--- src/rtl/binary_quiz_engine.sv ---
// ============================================================================
// binary_quiz_engine
// ----------------------------------------------------------------------------
// Reaction/quiz game for a row of DIP switches. A free-running 16-bit LFSR
// supplies random non-zero targets. The player scores a hit by holding the
// switches equal to the target for STABLE_CYC consecutive cycles. In timed
// mode each round has a limit of TIMEOUT_CYC cycles, and every timeout costs
// one life. The game is won after ROUNDS hits and lost when the last life is
// gone.
//
// Ports
//   clk           system clock; every register updates on the rising edge
//   rst           synchronous, active-high reset
//   start         level; starts a game from IDLE or restarts one from OVER
//   timed         mode select, latched at game start (1 = timed with lives)
//   guess         player's switch value
//   target        number to reproduce; 0 outside PLAY
//   target_valid  high exactly while in PLAY
//   score         hits in the current game
//   lives_left    remaining lives (stays at LIVES in free play)
//   hit_pulse     one-cycle strobe, high in the HIT cycle
//   miss_pulse    one-cycle strobe, high in the MISS cycle
//   game_over     high in OVER
//   win           high in OVER when the game ended by reaching ROUNDS
//
// Legal parameter ranges: WIDTH 2..16, ROUNDS 1..255, LIVES 1..15,
// TIMEOUT_CYC >= 2, STABLE_CYC >= 1, SEED != 0.
// ============================================================================
module binary_quiz_engine #(
    parameter int          WIDTH       = 8,
    parameter int          ROUNDS      = 10,
    parameter int          LIVES       = 3,
    parameter int          TIMEOUT_CYC = 50_000_000,
    parameter int          STABLE_CYC  = 1024,
    parameter logic [15:0] SEED        = 16'hACE1
) (
    input  logic             clk,
    input  logic             rst,
    input  logic             start,
    input  logic             timed,
    input  logic [WIDTH-1:0] guess,
    output logic [WIDTH-1:0] target,
    output logic             target_valid,
    output logic [7:0]       score,
    output logic [3:0]       lives_left,
    output logic             hit_pulse,
    output logic             miss_pulse,
    output logic             game_over,
    output logic             win
);

    // The round timer counts 0..TIMEOUT_CYC-1. The match counter counts
    // 0..STABLE_CYC-1. Each counter is sized to its own range.
    localparam int TW = (TIMEOUT_CYC > 1) ? $clog2(TIMEOUT_CYC) : 1;
    localparam int MW = (STABLE_CYC > 1)  ? $clog2(STABLE_CYC)  : 1;

    localparam logic [TW-1:0] TIMER_LAST = TW'(TIMEOUT_CYC - 1);
    localparam logic [MW-1:0] MATCH_LAST = MW'(STABLE_CYC - 1);
    localparam logic [7:0]    ROUNDS_V   = 8'(ROUNDS);
    localparam logic [3:0]    LIVES_V    = 4'(LIVES);

    typedef enum logic [2:0] {
        S_IDLE,
        S_LOAD,
        S_PLAY,
        S_HIT,
        S_MISS,
        S_OVER
    } state_t;

    // ------------------------------------------------------------------------
    // Registered state
    // ------------------------------------------------------------------------
    state_t          state;
    logic [15:0]     lfsr;
    logic            timed_q;
    logic [MW-1:0]   match_cnt;
    logic [TW-1:0]   timer;

    // Next-state values, computed combinationally
    state_t          state_d;
    logic            timed_d;
    logic [MW-1:0]   match_d;
    logic [TW-1:0]   timer_d;
    logic [WIDTH-1:0] target_d;
    logic            target_valid_d;
    logic [7:0]      score_d;
    logic [3:0]      lives_d;
    logic            hit_d;
    logic            miss_d;
    logic            over_d;
    logic            win_d;

    // Fibonacci LFSR, taps 16,14,13,11 (bit indices 15,13,12,10).
    logic            lfsr_fb;
    logic [WIDTH-1:0] candidate;
    logic            guess_eq;
    logic            hit_now;
    logic            timeout_now;

    assign lfsr_fb     = lfsr[15] ^ lfsr[13] ^ lfsr[12] ^ lfsr[10];
    assign candidate   = lfsr[WIDTH-1:0];
    assign guess_eq    = (guess == target);
    // A hit needs STABLE_CYC matching cycles in a row: the counter already
    // holds STABLE_CYC-1 earlier matches, and this cycle also matches.
    assign hit_now     = guess_eq && (match_cnt == MATCH_LAST);
    assign timeout_now = timed_q && (timer == TIMER_LAST);

    // ------------------------------------------------------------------------
    // Next-state and next-output logic
    // ------------------------------------------------------------------------
    always_comb begin
        // NOTE: every signal gets a default before the case so no path
        // leaves one unassigned; otherwise synthesis infers a latch.
        state_d        = state;
        timed_d        = timed_q;
        match_d        = match_cnt;
        timer_d        = timer;
        target_d       = target;
        target_valid_d = target_valid;
        score_d        = score;
        lives_d        = lives_left;
        hit_d          = 1'b0;
        miss_d         = 1'b0;
        over_d         = game_over;
        win_d          = win;

        case (state)
            S_IDLE: begin
                if (start) begin
                    state_d = S_LOAD;
                    timed_d = timed;
                    score_d = 8'd0;
                    lives_d = LIVES_V;
                end
            end

            S_LOAD: begin
                // Zero is never a valid target. A candidate equal to the
                // current switches would score for free, so draw again.
                if ((candidate != '0) && (candidate != guess)) begin
                    state_d        = S_PLAY;
                    target_d       = candidate;
                    target_valid_d = 1'b1;
                    match_d        = '0;
                    timer_d        = '0;
                end
            end

            S_PLAY: begin
                if (hit_now) begin
                    // A hit wins over a timeout in the same cycle.
                    state_d        = S_HIT;
                    hit_d          = 1'b1;
                    score_d        = (score == 8'hFF) ? score : score + 8'd1;
                    target_d       = '0;
                    target_valid_d = 1'b0;
                    match_d        = '0;
                end else if (timeout_now) begin
                    state_d        = S_MISS;
                    miss_d         = 1'b1;
                    lives_d        = lives_left - 4'd1;
                    target_d       = '0;
                    target_valid_d = 1'b0;
                    match_d        = '0;
                end else begin
                    match_d = guess_eq ? match_cnt + 1'b1 : '0;
                    timer_d = timed_q ? timer + 1'b1 : '0;
                end
            end

            S_HIT: begin
                // score already holds the incremented value in this cycle.
                if (score == ROUNDS_V) begin
                    state_d = S_OVER;
                    over_d  = 1'b1;
                    win_d   = 1'b1;
                end else begin
                    state_d = S_LOAD;
                end
            end

            S_MISS: begin
                if (lives_left == 4'd0) begin
                    state_d = S_OVER;
                    over_d  = 1'b1;
                    win_d   = 1'b0;
                end else begin
                    state_d = S_LOAD;
                end
            end

            S_OVER: begin
                if (start) begin
                    state_d = S_LOAD;
                    timed_d = timed;
                    score_d = 8'd0;
                    lives_d = LIVES_V;
                    over_d  = 1'b0;
                    win_d   = 1'b0;
                end
            end

            default: begin
                state_d = S_IDLE;
            end
        endcase
    end

    // ------------------------------------------------------------------------
    // State and output registers
    // ------------------------------------------------------------------------
    always_ff @(posedge clk) begin
        // NOTE: sequential state uses non-blocking assignments so that all
        // registers sample their inputs as they were before this edge.
        if (rst) begin
            state        <= S_IDLE;
            lfsr         <= SEED;
            timed_q      <= 1'b0;
            match_cnt    <= '0;
            timer        <= '0;
            target       <= '0;
            target_valid <= 1'b0;
            score        <= 8'd0;
            lives_left   <= LIVES_V;
            hit_pulse    <= 1'b0;
            miss_pulse   <= 1'b0;
            game_over    <= 1'b0;
            win          <= 1'b0;
        end else begin
            state        <= state_d;
            lfsr         <= {lfsr[14:0], lfsr_fb};
            timed_q      <= timed_d;
            match_cnt    <= match_d;
            timer        <= timer_d;
            target       <= target_d;
            target_valid <= target_valid_d;
            score        <= score_d;
            lives_left   <= lives_d;
            hit_pulse    <= hit_d;
            miss_pulse   <= miss_d;
            game_over    <= over_d;
            win          <= win_d;
        end
    end

endmodule

--- config.mk ---
export PLATFORM = asap7
export DESIGN_NAME = binary_quiz_engine
export DESIGN_NICKNAME = d
export VERILOG_FILES = /design/src/rtl/binary_quiz_engine.sv
export SDC_FILE = /design/constraint.sdc
export NUM_CORES = 1
export LEC_CHECK = 0
export BUFFER_PORTS_ARGS = -buffer_cell BUFx2_ASAP7_75t_R
export CAP_MARGIN = 20
export CELL_PAD_IN_SITES_DETAIL_PLACEMENT = 1
export CELL_PAD_IN_SITES_GLOBAL_PLACEMENT = 1
export CORE_MARGIN = 1
export CORE_UTILIZATION = 49
export CORNER = BC
export CTS_BUF_LIST = BUFx4_ASAP7_75t_R BUFx8_ASAP7_75t_R BUFx16f_ASAP7_75t_R
export DETAILED_ROUTE_END_ITERATION = 8
export GPL_TIMING_DRIVEN = 0
export PLACE_DENSITY_LB_ADDON = 0.1
export SYNTH_ARGS = -nofsm -noshare
export SYNTH_HDL_FRONTEND = slang
export SYNTH_SLANG_ARGS = --single-unit
--- constraint.sdc ---
# times in ps, capacitances in fF
create_clock -name clk -period 330 [get_ports clk]
set_input_delay 0 -clock clk [delete_from_list [all_inputs] [get_ports clk]]
set_output_delay 0 -clock clk [all_outputs]
set_load 5 [all_outputs]
--- asap7_excerpts/config.mk ---
# From asap7/config.mk (excerpt)
# The design's config.mk overrides what is set with ?=.
export DONT_USE_CELLS          = *x1p*_ASAP7* *xp*_ASAP7*
export DONT_USE_CELLS          += SDF* ICG*
export IO_PLACER_H             ?= M4
export IO_PLACER_V             ?= M5
export MIN_ROUTING_LAYER       ?= M2
export MIN_CLK_ROUTING_LAYER   ?= M4
export MAX_ROUTING_LAYER       ?= M7
--- asap7_excerpts/tech.lef ---
# From asap7/lef/asap7_tech_1x_201209.lef (excerpt)
LAYER M1
  TYPE ROUTING ;
  DIRECTION VERTICAL ;
  PITCH 0.036 ;
  WIDTH 0.018 ;
END M1
LAYER M2
  TYPE ROUTING ;
  DIRECTION HORIZONTAL ;
  WIDTH 0.018 ;
  PITCH 0.045 0.036 ;
END M2
LAYER M3
  TYPE ROUTING ;
  DIRECTION VERTICAL ;
  PITCH 0.036 ;
  WIDTH 0.018 ;
END M3
LAYER M4
  TYPE ROUTING ;
  DIRECTION HORIZONTAL ;
  PITCH 0.048 ;
  WIDTH 0.024 ;
END M4
LAYER M5
  TYPE ROUTING ;
  DIRECTION VERTICAL ;
  PITCH 0.048 ;
  WIDTH 0.024 ;
END M5
LAYER M6
  TYPE ROUTING ;
  DIRECTION HORIZONTAL ;
  PITCH 0.064 ;
  WIDTH 0.032 ;
END M6
LAYER M7
  TYPE ROUTING ;
  DIRECTION VERTICAL ;
  PITCH 0.064 ;
  WIDTH 0.032 ;
  TYPE ROUTING ;
  DIRECTION VERTICAL ;
END M7
# From asap7/lef/asap7sc7p5t_28_R_1x_220121a.lef (excerpt)
SITE asap7sc7p5t
  CLASS CORE ;
  SIZE 0.054 BY 0.270 ;
END asap7sc7p5t
--- asap7_excerpts/setRC.tcl ---
# From asap7/setRC.tcl (excerpt)
# Resistance in kohm and capacitance in fF, per um of wire. Final timing uses extracted values instead.
set_layer_rc -layer M2 -resistance 4.62311E-02 -capacitance 1.84542E-01
set_layer_rc -layer M3 -resistance 3.63251E-02 -capacitance 1.53955E-01
set_layer_rc -layer M4 -resistance 2.03083E-02 -capacitance 1.89434E-01
set_layer_rc -layer M5 -resistance 1.93005E-02 -capacitance 1.71593E-01
set_layer_rc -layer M6 -resistance 1.18619E-02 -capacitance 1.76146E-01
set_layer_rc -layer M7 -resistance 1.25311E-02 -capacitance 1.47030E-01
set_wire_rc -signal -resistance 3.23151E-02 -capacitance 1.73323E-01
set_wire_rc -clock -resistance 5.13971E-02 -capacitance 1.44549E-01
--- asap7_excerpts/cells.lib ---
/* An excerpt, not the whole library; the values are those that the flow read. Cells: for some kinds
   of gate, the type with the most instances after synthesis of the first run. Some cells of the
   worst setup path after synthesis of the first run are included. Some of that path's arcs have
   their delay table, in full. Of an arc's conditions, only those that set its delay on the path are
   kept. The other tables are samples, cut to their first index points. All files have the units and
   conditions of the first. Everything else is left out. */
/* asap7/lib/NLDM/asap7sc7p5t_INVBUF_RVT_FF_nldm_220122.lib.gz */
library (asap7sc7p5t_INVBUF_RVT_FF_nldm_211120) {
  delay_model : table_lookup;
  capacitive_load_unit (1,ff);
  leakage_power_unit : "1pW";
  time_unit : "1ps";
  voltage_unit : "1V";
  nom_temperature : 0;
  nom_voltage : 0.77;
  operating_conditions (PVT_0P77V_0C) {
    process : 1;
    temperature : 0;
    voltage : 0.77;
  }
  cell (INVx1_ASAP7_75t_R) {
    area : 0.04374;
    leakage_power () {
      value : 32.6162;
    }
    pin (Y) {
      direction : output;
      function : "!A";
      max_capacitance : 46.08;
    }
    pin (A) {
      direction : input;
      capacitance : 0.683716;
    }
  }
}
/* asap7/lib/NLDM/asap7sc7p5t_OA_RVT_FF_nldm_211120.lib.gz */
library (asap7sc7p5t_OA_RVT_FF_nldm_211120) {
  lu_table_template (delay_template_7x7_x1) {
    variable_1 : input_net_transition;
    variable_2 : total_output_net_capacitance;
  }
  power_lut_template (power_template_7x7_x1) {
    variable_1 : input_transition_time;
    variable_2 : total_output_net_capacitance;
  }
  cell (OA211x2_ASAP7_75t_R) {
    area : 0.11664;
    pin (Y) {
      direction : output;
      function : "(A1 * B * C) + (A2 * B * C)";
      max_capacitance : 92.16;
      timing () {
        related_pin : "B";
        timing_sense : positive_unate;
        timing_type : combinational;
        when : "(A1 * !A2 * C)";
        cell_rise (delay_template_7x7_x1) {
          index_1 ("5, 10, 20, 40, 80, 160, 320");
          index_2 ("1.44, 2.88, 5.76, 11.52, 23.04, 46.08, 92.16");
          values ( \
            "19.9853, 22.859, 27.6357, 35.9594, 51.4934, 81.8854, 142.439", \
            "21.0047, 23.8775, 28.6563, 36.9866, 52.5196, 82.9174, 143.468", \
            "23.1398, 26.0131, 30.7879, 39.1017, 54.6335, 85.0333, 145.587", \
            "26.4805, 29.3783, 34.2161, 42.6223, 58.17, 88.5883, 149.136", \
            "31.1731, 34.1676, 39.0616, 47.5133, 63.1819, 93.7542, 154.264", \
            "36.3598, 39.571, 44.6272, 53.0895, 68.7343, 99.3143, 159.993", \
            "40.5788, 44.1709, 49.7275, 58.5501, 74.2858, 104.497, 165.414" \
          );
        }
      }
    }
    pin (A1) {
      direction : input;
      capacitance : 0.541166;
    }
    pin (A2) {
      direction : input;
      capacitance : 0.570419;
    }
    pin (B) {
      direction : input;
      capacitance : 0.437017;
    }
    pin (C) {
      direction : input;
      capacitance : 0.447261;
    }
  }
  cell (OAI21x1_ASAP7_75t_R) {
    area : 0.11664;
    leakage_power () {
      value : 91.5746;
    }
    pin (Y) {
      direction : output;
      function : "(!A1 * !A2) + (!B)";
      max_capacitance : 46.08;
      internal_power () {
        related_pin : "B";
        when : "(!A1 * A2)";
        rise_power (power_template_7x7_x1) {
          index_1 ("5, 10, 20");
          index_2 ("0.72, 1.44");
          values ( \
            "0.448331, 0.457", \
            "0.437945, 0.443176", \
            "0.438069, 0.442039" \
          );
        }
      }
    }
    pin (A1) {
      direction : input;
      capacitance : 1.23921;
    }
    pin (A2) {
      direction : input;
      capacitance : 1.07892;
    }
    pin (B) {
      direction : input;
      capacitance : 1.37889;
    }
  }
}
/* asap7/lib/NLDM/asap7sc7p5t_SIMPLE_RVT_FF_nldm_211120.lib.gz */
library (asap7sc7p5t_SIMPLE_RVT_FF_nldm_250407) {
  lu_table_template (delay_template_7x7) {
    variable_1 : input_net_transition;
    variable_2 : total_output_net_capacitance;
  }
  cell (NAND2x1_ASAP7_75t_R) {
    area : 0.08748;
    cell_leakage_power : 73.0228;
    leakage_power () {
      value : 73.0228;
    }
    pin (Y) {
      direction : output;
      function : "(!A) + (!B)";
      max_capacitance : 46.08;
    }
    pin (A) {
      direction : input;
      capacitance : 1.07898;
    }
    pin (B) {
      direction : input;
      capacitance : 1.08055;
    }
  }
  cell (OR3x2_ASAP7_75t_R) {
    area : 0.10206;
    pin (Y) {
      direction : output;
      function : "(A) + (B) + (C)";
      max_capacitance : 92.16;
      timing () {
        related_pin : "A";
        timing_sense : positive_unate;
        timing_type : combinational;
        cell_fall (delay_template_7x7) {
          index_1 ("5, 10, 20, 40, 80, 160, 320");
          index_2 ("1.44, 2.88, 5.76, 11.52, 23.04, 46.08, 92.16");
          values ( \
            "22.7368, 25.6574, 30.3851, 38.3175, 52.4881, 79.5631, 133.181", \
            "23.9562, 26.8677, 31.597, 39.5291, 53.6926, 80.7688, 134.41", \
            "26.8068, 29.7121, 34.4338, 42.3575, 56.557, 83.638, 137.268", \
            "32.2855, 35.246, 39.9826, 47.9098, 62.1098, 89.1965, 142.821", \
            "40.2805, 43.2826, 48.1743, 56.2906, 70.7073, 97.8667, 151.453", \
            "52.152, 55.3652, 60.4281, 68.5809, 82.9737, 110.359, 164.051", \
            "70.3984, 73.9392, 79.4132, 87.9408, 102.48, 129.606, 183.379" \
          );
        }
      }
    }
    pin (A) {
      direction : input;
      capacitance : 0.654571;
    }
    pin (B) {
      direction : input;
      capacitance : 0.613134;
    }
    pin (C) {
      direction : input;
      capacitance : 0.643408;
    }
  }
}
/* asap7/lib/NLDM/asap7sc7p5t_SEQ_RVT_FF_nldm_220123.lib */
library (asap7sc7p5t_SEQ_RVT_FF_nldm_220123) {
  power_lut_template (passive_power_template_7x1) {
    variable_1 : input_transition_time;
  }
  cell (DFFHQNx1_ASAP7_75t_R) {
    area : 0.2916;
    leakage_power () {
      value : 150.698;
    }
    pin (QN) {
      direction : output;
      function : "IQN";
      max_capacitance : 46.08;
    }
    pin (CLK) {
      direction : input;
      capacitance : 0.52201;
      internal_power () {
        when : "(!D * !QN)";
        fall_power (passive_power_template_7x1) {
          index_1 ("5, 10");
          values ( \
            "0.729938, 0.724046" \
          );
        }
      }
    }
    pin (D) {
      direction : input;
      capacitance : 0.62135;
    }
    ff (IQN,IQNN) {
      clocked_on : "CLK";
      next_state : "!D";
    }
  }
}
# Word-level counts from Yosys, hierarchy flattened
# Cells that the tools add are included.
# totals
regBits	81
in_bits	12
output_inout_bits	25
wordCells	104
# op_classes
n_addsub	4
n_eq_ne	22
muxes	41
n_bitwise	4
n_reduce_logical	20
# ops
op	count
$mux W26	4
$pmux W26 S2	1
$mux W8	6
$mux W10	4
$pmux W8 S2	2
$add A26 B1 Y26 const B	1
$eq A26 B26 Y1 const B	1
$pmux W10 S2	1
$mux W3	6
$ne A2 B2 Y1 const B	9
$reduce_and A4 Y1	4
$pmux W3 S5	1
$mux W4	3
$add A10 B1 Y10 const B	1
$eq A10 B10 Y1 const B	1
$mux W1	9
$add A8 B1 Y8 const B	1
$eq A8 B4 Y1 const B	1
$eq A8 B8 Y1	1
$eq A8 B8 Y1 const B	1
$ne A8 B8 Y1	1
$pmux W4 S2	1
$reduce_bool A8 Y1	1
$eq A3 B2 Y1 const B	2
other kinds (18)	28

# Logic depth before layout (Yosys ltp)
# Gate-level depths: netlist of the first run.
# logic_depth
depth_word	5
depth_mapped	8
depth_no_buf	6

# Worst setup path before layout of the first run
# Ideal clock, no wire load.
# synth_path
path_kind	flip-flop to flip-flop
start	register timer[0]
end	register timer[21]
setup_ps	15.2
t_arrival_ps	232.1
required_ps	314.8
path_slack_ps	82.7
stages_incl_launch_ff	9
n_path_buf	2
synth_period_minus_slack_ps	247.3
cell_sequence	DFFHQNx1 > OR3x2 > OR4x1 > BUFx6f > OR4x1 > BUFx6f > OR5x1 > OAI21x1 > OA211x2
# synth_between
elab_chain_cells	5
word_cells_on_any_way	9
cone_classes	add/sub (1); eq/ne (2); mux (4); reduce/logical (2)
# synth_lines
element	line	rtl
start, declared	78	logic [TW-1:0] timer;
start signal, assigned	235	timer <= timer_d;
$add A26 B1 Y26	168	timer_d = timed_q ? timer + 1'b1 : '0;
$mux W26	168	
$mux W26	159	end else if (timeout_now) begin
$mux W26	151	if (hit_now) begin
$pmux W26 S2	128	case (state)
# Parallel ways exist; a longest one is shown, timed or not. The select of a mux whose other input is x is not followed.
# A chain may end at the register's enable or synchronous reset.

# Worst setup path in the final report of the first run
# layout_path
start	register state[0]
end	register timer[12]
# layout_between
elab_chain_cells	3
word_cells_on_any_way	8
cone_classes	eq/ne (5); mux (1); reduce/logical (2)
# layout_lines
element	line	rtl
start, declared	74	state_t state;
start signal, assigned	231	state <= state_d;
$eq A3 B2 Y1 or $eq A3 B1 Y1 (tied branches)	128	
$ne A2 B2 Y1 (no line) or $reduce_bool A2 Y1 (tied branches)	--	
$reduce_and A4 Y1 (no line)	--	
# Parallel ways exist; a longest one is shown, timed or not.

# Cells and area after synthesis of the first run, for the excerpt's cell types
# synth_cell_usage
cell_type	count	total_area_um2
DFFHQNx1	81	23.620
INVx1	48	2.100
OAI21x1	27	3.149
NAND2x1	26	2.274
OA211x2	23	2.683
OR3x2	1	0.102
other types (32)	249	28.081
total	455	62.009

# Worst setup path after synthesis of the first run, arc by arc
# Ideal clock, no wire load.
# synth_launch
path_kind	flip-flop to flip-flop
launch_clock_arrival_ps	0.0
# synth_arcs
cell_type	arc	edge_in_out	input_slew_ps	output_load_fF	arc_delay_ps
DFFHQNx1	CLK to QN	rise to fall	0.0	3.53	42.0
OR3x2	A to Y	fall to fall	27.8	4.38	34.3
OR4x1	C to Y	fall to fall	17.8	1.33	29.7
BUFx6f	A to Y	fall to fall	13.3	5.94	16.1
OR4x1	D to Y	fall to fall	8.6	1.33	28.5
BUFx6f	A to Y	fall to fall	13.2	7.08	16.6
OR5x1	E to Y	fall to fall	9.5	1.65	36.2
OAI21x1	A2 to Y	fall to rise	16.7	0.44	9.2
OA211x2	B to Y	rise to rise	10.4	0.62	19.5
# synth_capture
t_arrival_ps	232.1
required_ps	314.8
path_slack_ps	82.7

==> impl_metrics.yaml, run 1 <==
yosys:
  async_flop_share_pct: 0
  netlist_instances: 455
  synth_xor_area_share_pct: 8.28
  yosys.cell_count.top_type: "DFFHQNx1"
  synthTopCellsByCount: "DFFHQNx1, INVx1, OAI21x1"
  synth_comb_area_leader: "simple AND/OR/NAND/NOR gates"
  syn_area_um2: 62.0
  yosysTopAreaCellShare_pct: 38.1
  ys_ff_latch: 81
  synthTopCellsByArea: "DFFHQNx1, XOR2x2, OAI21x1, OA211x2, NAND2x1"
  syn_avg_cell_area_um2: 0.136
  syn_nets: 467
  synth-compound-area-share_pct: 22.4
  synth.largest_area_cell: "DFFHQNx1"
  synth_simple_gate_area_share_pct: 24.9
  synth-main-ff-cell: "DFFHQNx1"
  ys_seq_area_share_pct: 38.1
  synthAdderAreaFrac_pct: 0
  ys_types: 38
  ys_warn_count: 1
sta:
  timing.final.crit_share_pct: 79.1
  slew_violations: 0
  hold_viol_final: 0
  fin_skew_ps: 3.07
  rsz0062_at_grt: "no"
  finalSetupTns_ps: 0
  timing.fmax_mhz: 3830
  setup_viol: 0
  slew_headroom_pct: 81.2
  fin_crit_ps: 261
  worst_slew_pin_slew_ps: 60.3
route:
  drc: 0
  drt-total-wl_um: 1270
  ant_nets: 0
  routedWlPerCell_um: 2.14
  vias_per_cell: 7.14
  dr.pass1.iters: 4
  route.vias.total: 4239
  drtIter0Drc: 71
global_route:
  grt_usage_pct: 9.11
  grt_pass1_vias: 4256
  gr-max-usage-layer: "M3"
  grt_max_degree: 14
  grt-ovfl-total: 0
  grt_pass1_wl_um: 2080
  m4_usage_pct: 1.96
  use_m2_pct: 18.9
  use_m3_pct: 20.2
min_path:
  min_from: "rst"
  whs_path_depth: 5
  hold_class: "primary input to flip-flop"
  holdPathEnd: "score[2]"
power_and_ir_drop:
  vdd_drop_max_mv: 9.54
  p_leak_nw: 44.0
  p_per_area_nw_per_um2: 16600
  total_power_w: 0.00115
clocking:
  insertion_delay_ps: 48
  clk_path_buf_depth: 2
  cts-htree-levels: 3
  cts_tree: "done"
  post-cts-setup-buffers: 0
  cts-root-buf: "BUFx4"
  clk_transition_reported_paths_ps: 19
  cts_sinks: 81
  numCtsBuffers: 9
worst_setup_path:
  cp.required_ps: 367
  crit_family: "buffers and inverters"
  cp_max_fo: 10
  end_kind: "flip-flop"
  path_class: "flip-flop to flip-flop"
  r2r_start: "state[0]"
  crit_arrival_ps: 298
  cp-start-kind: "flip-flop"
  crit_chain: "INVx1 > OR3x1 > AO31x2 > OA21x2 > BUFx3 > BUFx6f > OR5x1 > OAI21x1"
  cpPeakStageDelay_ps: 53
  slowest_stage: "DFFHQNx1"
  timing.critical_path.depth: 8
  cp_num_buf_inv: 3
  worst_r2r_endpoint: "timer[12]"
  reg2reg_depth: 8
  ff2ff_setup_slack_ps: 69
flow_run:
  drv_cap: 0
cells_and_area:
  diodes: 0
  syn_to_final_growth_pct: 11.7
  nets: 520
  n_fill_cell: 871
  fin_cells: 594
  drive_above_1_share_pct: 35.9
  final_core_util_pct: 56.0
floorplan:
  core_area_um2: 124
  rows: 41
  die_area_um2: 176
  die_y_um: 13.2
  ioPinCount: 37
  initial_core_util_pct: 50.1
  dieWidth_um: 13.2
placement:
  placedCellCount: 573
  port_buffers: 36
  gp_congestion: 0.577
  dpl.hpwl_um: 957
outcome:
  status: "finished clean"
==> cells by family (layout without fill, tap and decap cells) <==
family                    after synthesis  after routing
xor gates and xnor gates               32             32
buffers and inverters                  69            126
and+or+nand+nor                       158            158
DFF                                    81             81
AOI/OAI and AO/OA                     115            115
==> power breakdown <==
| part | internal, W | switching (W) |
|---|---|---|
| Clock | 0.000124 | 0.000134 |
| Sequential | 0.000414 | 0.0000358 |
| Combinational | 0.000188 | 0.000256 |
==> worst max-delay path by stage <==
stage | from | endpoint | slack (ps)
2_1_floorplan | timer[0] | timer[21] | 83
4_1_cts | state[0] | timer[12] | 70
3_3_place_gp | timer[18] | timer[20] | 70
5_1_grt | state[0] | timer[12] | 61
3_5_place_dp | timer[18] | timer[22] | 70
6_report | state[0] | timer[12] | 69
==> through the flow <==
stage / worst slack, ps / cell area [µm²] / hold slack (ps)
final: 69.1 / 69.3 / 7.13
after floorplan: 82.7 / 62.0 / 12.6
after global routing: 60.6 / 69.3 / 4.61
after CTS: 70.2 / 69.3 / 4.98
after global placement: 69.8 / 67.0 / 30.9
after detailed placement: 70.3 / 67.0 / 30.8
==> layout make-up <==
class	instances	area (µm²)	area share, %
Timing Repair Buffer	42	3.06	4.42
Inverter	48	2.10	3.03
Sequential cell	81	23.6	34.1
Multi-Input combinational cell	305	34.4	49.7
Clock inverter	4	0.248	0.358
Clock buffer	11	1.56	2.25
Buffer	21	1.85	2.67
Tap cell	82	2.39	3.45
==> state kept, by name, indices dropped and copies added, names as in the netlist <==
register	count
lives_left	4
hit_pulse	1
state	3
timed_q	1
target	8
target_valid	1
match_cnt	10
miss_pulse	1
lfsr	16
game_over	1
win	1
timer	26
score	8
==> metal layers <==
layer / part of all wire, % / wire length [µm]
M2: 39 / 496
M3: 54 / 690
M4: 3.7 / 47
M5: 2.8 / 36
M6: 0 / 0
M7: 0 / 0
==> placed cells by master, fill, tap and decap left out, types with 2 or more instances in the layout <==
cell type  Yosys  final
DFFHQNx1      81     81
BUFx2         15     57
INVx1         48     48
OAI21x1       27     27
NAND2x1       26     26
OA211x2       23     23
OR3x1         22     22
AO21x1        21     21
XOR2x2        21     21
OR4x1         16     16
AND4x1        15     15
NOR2x1        14     14
AND3x1        14     14
AOI21x1       13     13
AND2x2        12     12
XNOR2x2       11     11
OR2x2         10     10
OR5x1          9      9
BUFx4          0      9
OA21x2         8      8
OAI22x1        8      8
NOR3x1         5      5
OR2x4          5      5
BUFx6f         4      4
AOI211x1       3      3
OR3x4          3      3
OA31x2         3      3
INVx2          0      3
AO31x2         2      2
AND5x1         2      2
OR4x2          2      2
AO221x1        2      2
BUFx3          2      2
OA22x2         2      2
BUFx16f        0      2
==> worst reg2reg max path: cells and delay by family, from the launching register on <==
kind | cells | stage delay (ps)
AO/OA/AOI/OAI | 3 | 58
buffers and inverters | 3 | 70
flip-flops | 1 | 53
AND/OR/NAND/NOR | 2 | 69
==> repair_timing <==
| item | 4_1_cts | 5_1_grt |
|---|---|---|
| endpoints found under the hold margin | 15 | 0 |
| hold buffers | 6 | 0 |
| gates resized for setup | 0 | 0 |
Note: power is estimated with default switching activity, not from simulation.
==> run 2, diff against run 1 <==
==> constraint.sdc (replaced) <==
# times in ps, capacitances in fF
create_clock -name clk -period 269 [get_ports clk]
set_input_delay 0 -clock clk [delete_from_list [all_inputs] [get_ports clk]]
set_output_delay 0 -clock clk [all_outputs]
set_load 5 [all_outputs]
==> impl_metrics.yaml, run 2 (synthesized netlist as in run 1, its figures left out) <==
outcome:
  status: "finished clean"
cells_and_area:
  largest_reg_flops: 26
  diodes: 0
  syn_to_final_growth_pct: 11.7
  nets: 520
  largest_register: "timer"
  final_common_cell: "DFFHQNx1"
  drive_above_1_share_pct: 36.1
  largestRegisters: "timer (26), lfsr (16), match_cnt (10)"
  final_cell_mix: "DFFHQNx1, BUFx2, INVx1, OAI21x1, NAND2x1"
power_and_ir_drop:
  p_per_area_nw_per_um2: 20400
  p_leak_nw: 44.0
  total_power_w: 0.00141
  vdd_drop_max_mv: 11.7
worst_setup_path:
  cp.required_ps: 315
  end_kind: "flip-flop"
  cp-start-kind: "flip-flop"
  crit_arrival_ps: 307
  cp_max_fo: 10
  path_class: "flip-flop to flip-flop"
sta:
  fin_skew_ps: 3.07
  setup_viol: 0
  finalSetupTns_ps: 0
  fin_crit_ps: 261
  timing.final.crit_share_pct: 96.9
  rsz0062_at_grt: "no"
  worst_slew_pin_slew_ps: 60.3
  hold_viol_final: 0
  timing.fmax_mhz: 3830
  slew_violations: 0
  slew_headroom_pct: 81.2
route:
  drt-total-wl_um: 1270
  drtIter0Drc: 71
  drc: 0
  vias_per_cell: 7.14
  route.vias.total: 4239
  dr.pass1.iters: 4
  routedWlPerCell_um: 2.14
  ant_nets: 0
flow_run:
  drv_cap: 0
clocking:
  numCtsBuffers: 9
  clk_transition_reported_paths_ps: 19
  clk_path_buf_depth: 2
  cts-root-buf: "BUFx4"
  cts-htree-levels: 3
  insertion_delay_ps: 48
  cts_tree: "done"
  cts_sinks: 81
floorplan:
  ioPinCount: 37
  initial_core_util_pct: 50.1
  die_y_um: 13.2
  rows: 41
  dieWidth_um: 13.2
  core_area_um2: 124
  die_area_um2: 176
placement:
  port_buffers: 36
  dpl.hpwl_um: 957
  gp_congestion: 0.577
global_route:
  grt_pass1_vias: 4256
  grt_usage_pct: 9.11
  grt-ovfl-total: 0
  grt_max_degree: 14
  grt_pass1_wl_um: 2080
min_path:
  hold_class: "primary input to flip-flop"
run 2: cell types whose count changed in the layout (fill, tap and decap cells not counted):
cell and change:
INVx2 +1, INVx1 -1
run 2: layout make-up:
type,instances,area (µm²)
plain buffers,21,1.85
clock buffers,11,1.56
flip-flops and latches,81,23.6
well taps,82,2.39
inverters,48,2.11
clock inverters,4,0.248
fillers,872,54.5
multi-input cells,305,34.4
repair buffers,42,3.06
run 2: where the power goes:
| group | internal [W] | total (W) | switching [W] |
|---|---|---|---|
| clock | 0.000152 | 0.000317 | 0.000165 |
| combinational | 0.000231 | 0.000544 | 0.000314 |
| sequential | 0.000508 | 0.000553 | 0.0000445 |
run 2: final timing paths:
| path | start | depth (start not counted) | slack (ps) | to |
|---|---|---|---|---|
| max | state[2] | 8 | 8 | timer[16] |
| min | rst | 5 | 7 | score[2] |
| max reg2reg | state[2] | 8 | 8 | timer[16] |
| min reg2reg | lfsr[14] | 1 | 30 | lfsr[15] |
run 2: timing repair:
item | in CTS | in global routing
hold buffers | 6 | 0
setup endpoints to repair | 0 | 1
setup buffers | 0 | 0
resized for setup | 0 | 1
hold endpoints to repair | 15 | 0
run 2: layer usage:
metal / part of all wire, % / vias to the layer above / GRT usage (%) / wire length (µm)
M5: 2.8 / 0 / 3.17 / 36
M4: 3.7 / 36 / 1.96 / 47
M7: 0 / - / 0 / 0
M1: - / 1717 / - / -
M3: 54 / 125 / 20.2 / 690
M2: 39 / 2361 / 18.9 / 496
M6: 0 / 0 / 0 / 0
run 2: through the flow:
stage          instance area, µm²  worst slack [ps]  instances  utilization [%]  hold WS [ps]
6_report                     69.3              8.22        594             56.0          7.13
4_1_cts                      69.3              9.18        594             56.0          4.98
3_5_place_dp                 67.0              9.32        573             54.2          30.8
2_1_floorplan                62.0              21.7        455                -          12.6
3_3_place_gp                 67.0              8.77        573             54.2          30.9
5_1_grt                      69.3              1.35        594             56.0          4.61
run 2: worst max-delay path: stages (launching register included):
cell and delay, ps:
DFFHQNx1 57, INVx1 24, OR3x1 29, AO221x1 28
BUFx3 23, OA211x2 32, BUFx2 22, OA31x2 24
AO22x2 18
==> run 3, diff against run 2 <==
--- a/config.mk
+++ b/config.mk
@@ -5,12 +5,13 @@
 export SDC_FILE = /design/constraint.sdc
 export NUM_CORES = 1
 export LEC_CHECK = 0
+export ABC_AREA = 1
 export BUFFER_PORTS_ARGS = -buffer_cell BUFx2_ASAP7_75t_R
 export CAP_MARGIN = 20
 export CELL_PAD_IN_SITES_DETAIL_PLACEMENT = 1
 export CELL_PAD_IN_SITES_GLOBAL_PLACEMENT = 1
 export CORE_MARGIN = 1
-export CORE_UTILIZATION = 49
+export CORE_UTILIZATION = 30
 export CORNER = BC
 export CTS_BUF_LIST = BUFx4_ASAP7_75t_R BUFx8_ASAP7_75t_R BUFx16f_ASAP7_75t_R
 export DETAILED_ROUTE_END_ITERATION = 8
==> impl_metrics.yaml, run 3 <==
outcome:
  status: "finished clean"
cells_and_area:
  final_core_util_pct: 33.7
  drive_above_1_share_pct: 25.3
  diodes: 0
  nets: 762
  final_cell_mix: "NAND2x1, NOR2x1, INVx1, DFFHQNx1, AOI21x1"
  syn_to_final_growth_pct: 11.2
  largest_reg_flops: 26
  largestRegisters: "timer (26), lfsr (16), match_cnt (10)"
  final_common_cell: "NAND2x1"
  largest_register: "timer"
route:
  route.m4.wl_um: 53
  m2Wirelength_um: 839
  drtIter0Drc: 70
  ant_nets: 0
  drt-total-wl_um: 1870
  route.vias.total: 5525
  routedWlPerCell_um: 2.13
  dr.pass1.iters: 3
  vias_per_cell: 6.29
  wl_m3_um: 940
  drc: 0
worst_setup_path:
  path_class: "flip-flop to flip-flop"
  cpPeakStageDelay_ps: 50
  r2r_start: "timer[0]"
  crit_family: "simple AND/OR/NAND/NOR gates"
  cp_max_fo: 10
  end_kind: "flip-flop"
  cp.required_ps: 307
  cp-start-kind: "flip-flop"
  crit_arrival_ps: 282
  crit_chain: "NOR2x1 > NAND3x1 > NOR2x1 > AOI21x1 > NAND2x2 > NAND2x2 > BUFx6f > NAND2x1 > AOI21x1"
  slowest_stage: "DFFHQNx1"
  crit_start: "timer[0]"
  cp_num_buf_inv: 1
clocking:
  cts_sinks: 81
  cts-htree-levels: 3
  clk_path_buf_depth: 2
  ctsResizeCount: 0
  cts-root-buf: "BUFx4"
  cts_tree: "done"
  post-cts-setup-buffers: 0
  clk_transition_reported_paths_ps: 20
  numCtsBuffers: 9
  insertion_delay_ps: 50
  cts_hold_buf: 11
sta:
  slew_violations: 0
  rsz0062_at_grt: "no"
  worst_slew_pin_slew_ps: 67.9
  setup_viol: 0
  timing.final.crit_share_pct: 90.7
  fin_skew_ps: 3.75
  slew_headroom_pct: 78.8
  fin_crit_ps: 244
  timing.fmax_mhz: 4100
  hold_viol_final: 0
  finalSetupTns_ps: 0
power_and_ir_drop:
  p_leak_nw: 59.6
  vdd_drop_max_mv: 3.55
  p_per_area_nw_per_um2: 18700
yosys:
  yosysTopAreaCellShare_pct: 27.6
  synth.largest_area_cell: "DFFHQNx1"
  ys_ff_latch: 81
  ys_warn_count: 1
  netlist_instances: 693
  synth-main-ff-cell: "DFFHQNx1"
  syn_avg_cell_area_um2: 0.123
  synthTopCellsByArea: "DFFHQNx1, NAND2x1, AOI21x1, NOR2x1, NAND3x1"
  syn_area_um2: 85.5
  ys_types: 30
  async_flop_share_pct: 0
  synthTopCellsByCount: "NAND2x1, NOR2x1, INVx1"
  ys_seq_area_share_pct: 27.6
  syn_nets: 705
  yosys.cell_count.top_type: "NAND2x1"
global_route:
  grt_pass1_wl_um: 3000
  grt_pass1_vias: 5763
  grt_max_degree: 14
  grt-ovfl-total: 0
  grt_usage_pct: 6.64
placement:
  dpl.hpwl_um: 1470
  port_buffers: 35
  gp_congestion: 0.537
floorplan:
  ioPinCount: 37
  dieWidth_um: 18.9
  initial_core_util_pct: 30.3
  core_area_um2: 282
  rows: 62
  die_y_um: 18.9
  die_area_um2: 356
min_path:
  min_from: "rst"
  hold_class: "primary input to flip-flop"
flow_run:
  drv_cap: 0
## run 3: cell count changes after synthesis, sizes merged, moves of 24 or more
cell and change:
NAND2 +102, NOR2 +85, AOI21 +59, INV +43, NAND3 +40, OR3 -24
## run 3: stage by stage
step | total power (W) | hold slack (ps) | area, µm² | worst slack (ps) | std cells
2_1_floorplan | 0.00125 | 5.57 | 85.5 | 55.1 | 693
3_3_place_gp | 0.00137 | 19.0 | 91.6 | 29.5 | 852
3_5_place_dp | 0.00137 | 19.2 | 91.6 | 29.0 | 852
4_1_cts | 0.00179 | 9.52 | 95.0 | 24.6 | 879
5_1_grt | 0.00184 | 9.69 | 95.0 | 11.3 | 879
6_report | 0.00177 | 10.6 | 95.0 | 25.1 | 879
## run 3: layout make-up
type	count	area [µm²]
tap	124	3.62
clock buffer	16	2.58
inverter	91	4.16
sequential	81	23.6
fill	1624	187
buffer	23	2.42
timing repair buffer	46	3.35
multi-input combinational	498	55.3
## run 3: where the power goes
group | internal, W | switching [W] | total [W]
registers | 0.000523 | 0.0000481 | 0.000571
clock network | 0.000246 | 0.000177 | 0.000423
logic | 0.000266 | 0.000514 | 0.000781
## run 3: tightest hold or removal path: cells and delay by family
family / cells / cell delay [ps]
compound gates: 1 / 9
buf+inv: 4 / 61
## run 3: worst paths after layout
path	endpoint	slack, ps	cells past startpoint
min reg2reg	lfsr[10]	31	1
max	timer[10]	25	9
min	state[1]	11	5
max reg2reg	timer[10]	25	9
## run 3: logic make-up after synthesis
kind of cell	Yosys count	synth area share, %
compound gates	116	15.6
xor+xnor	52	9.76
buf+inv	114	7.69
flops	81	27.6
simple gates	330	39.3
## run 3: routing by layer
| metal | part of all wire (%) | GRT usage, % |
|---|---|---|
| M2 | 45 | 15.3 |
| M3 | 50 | 13.7 |
| M4 | 2.8 | 1.59 |
| M5 | 1.9 | 1.58 |
| M6 | 0 | 0 |
| M7 | 0 | 0 |
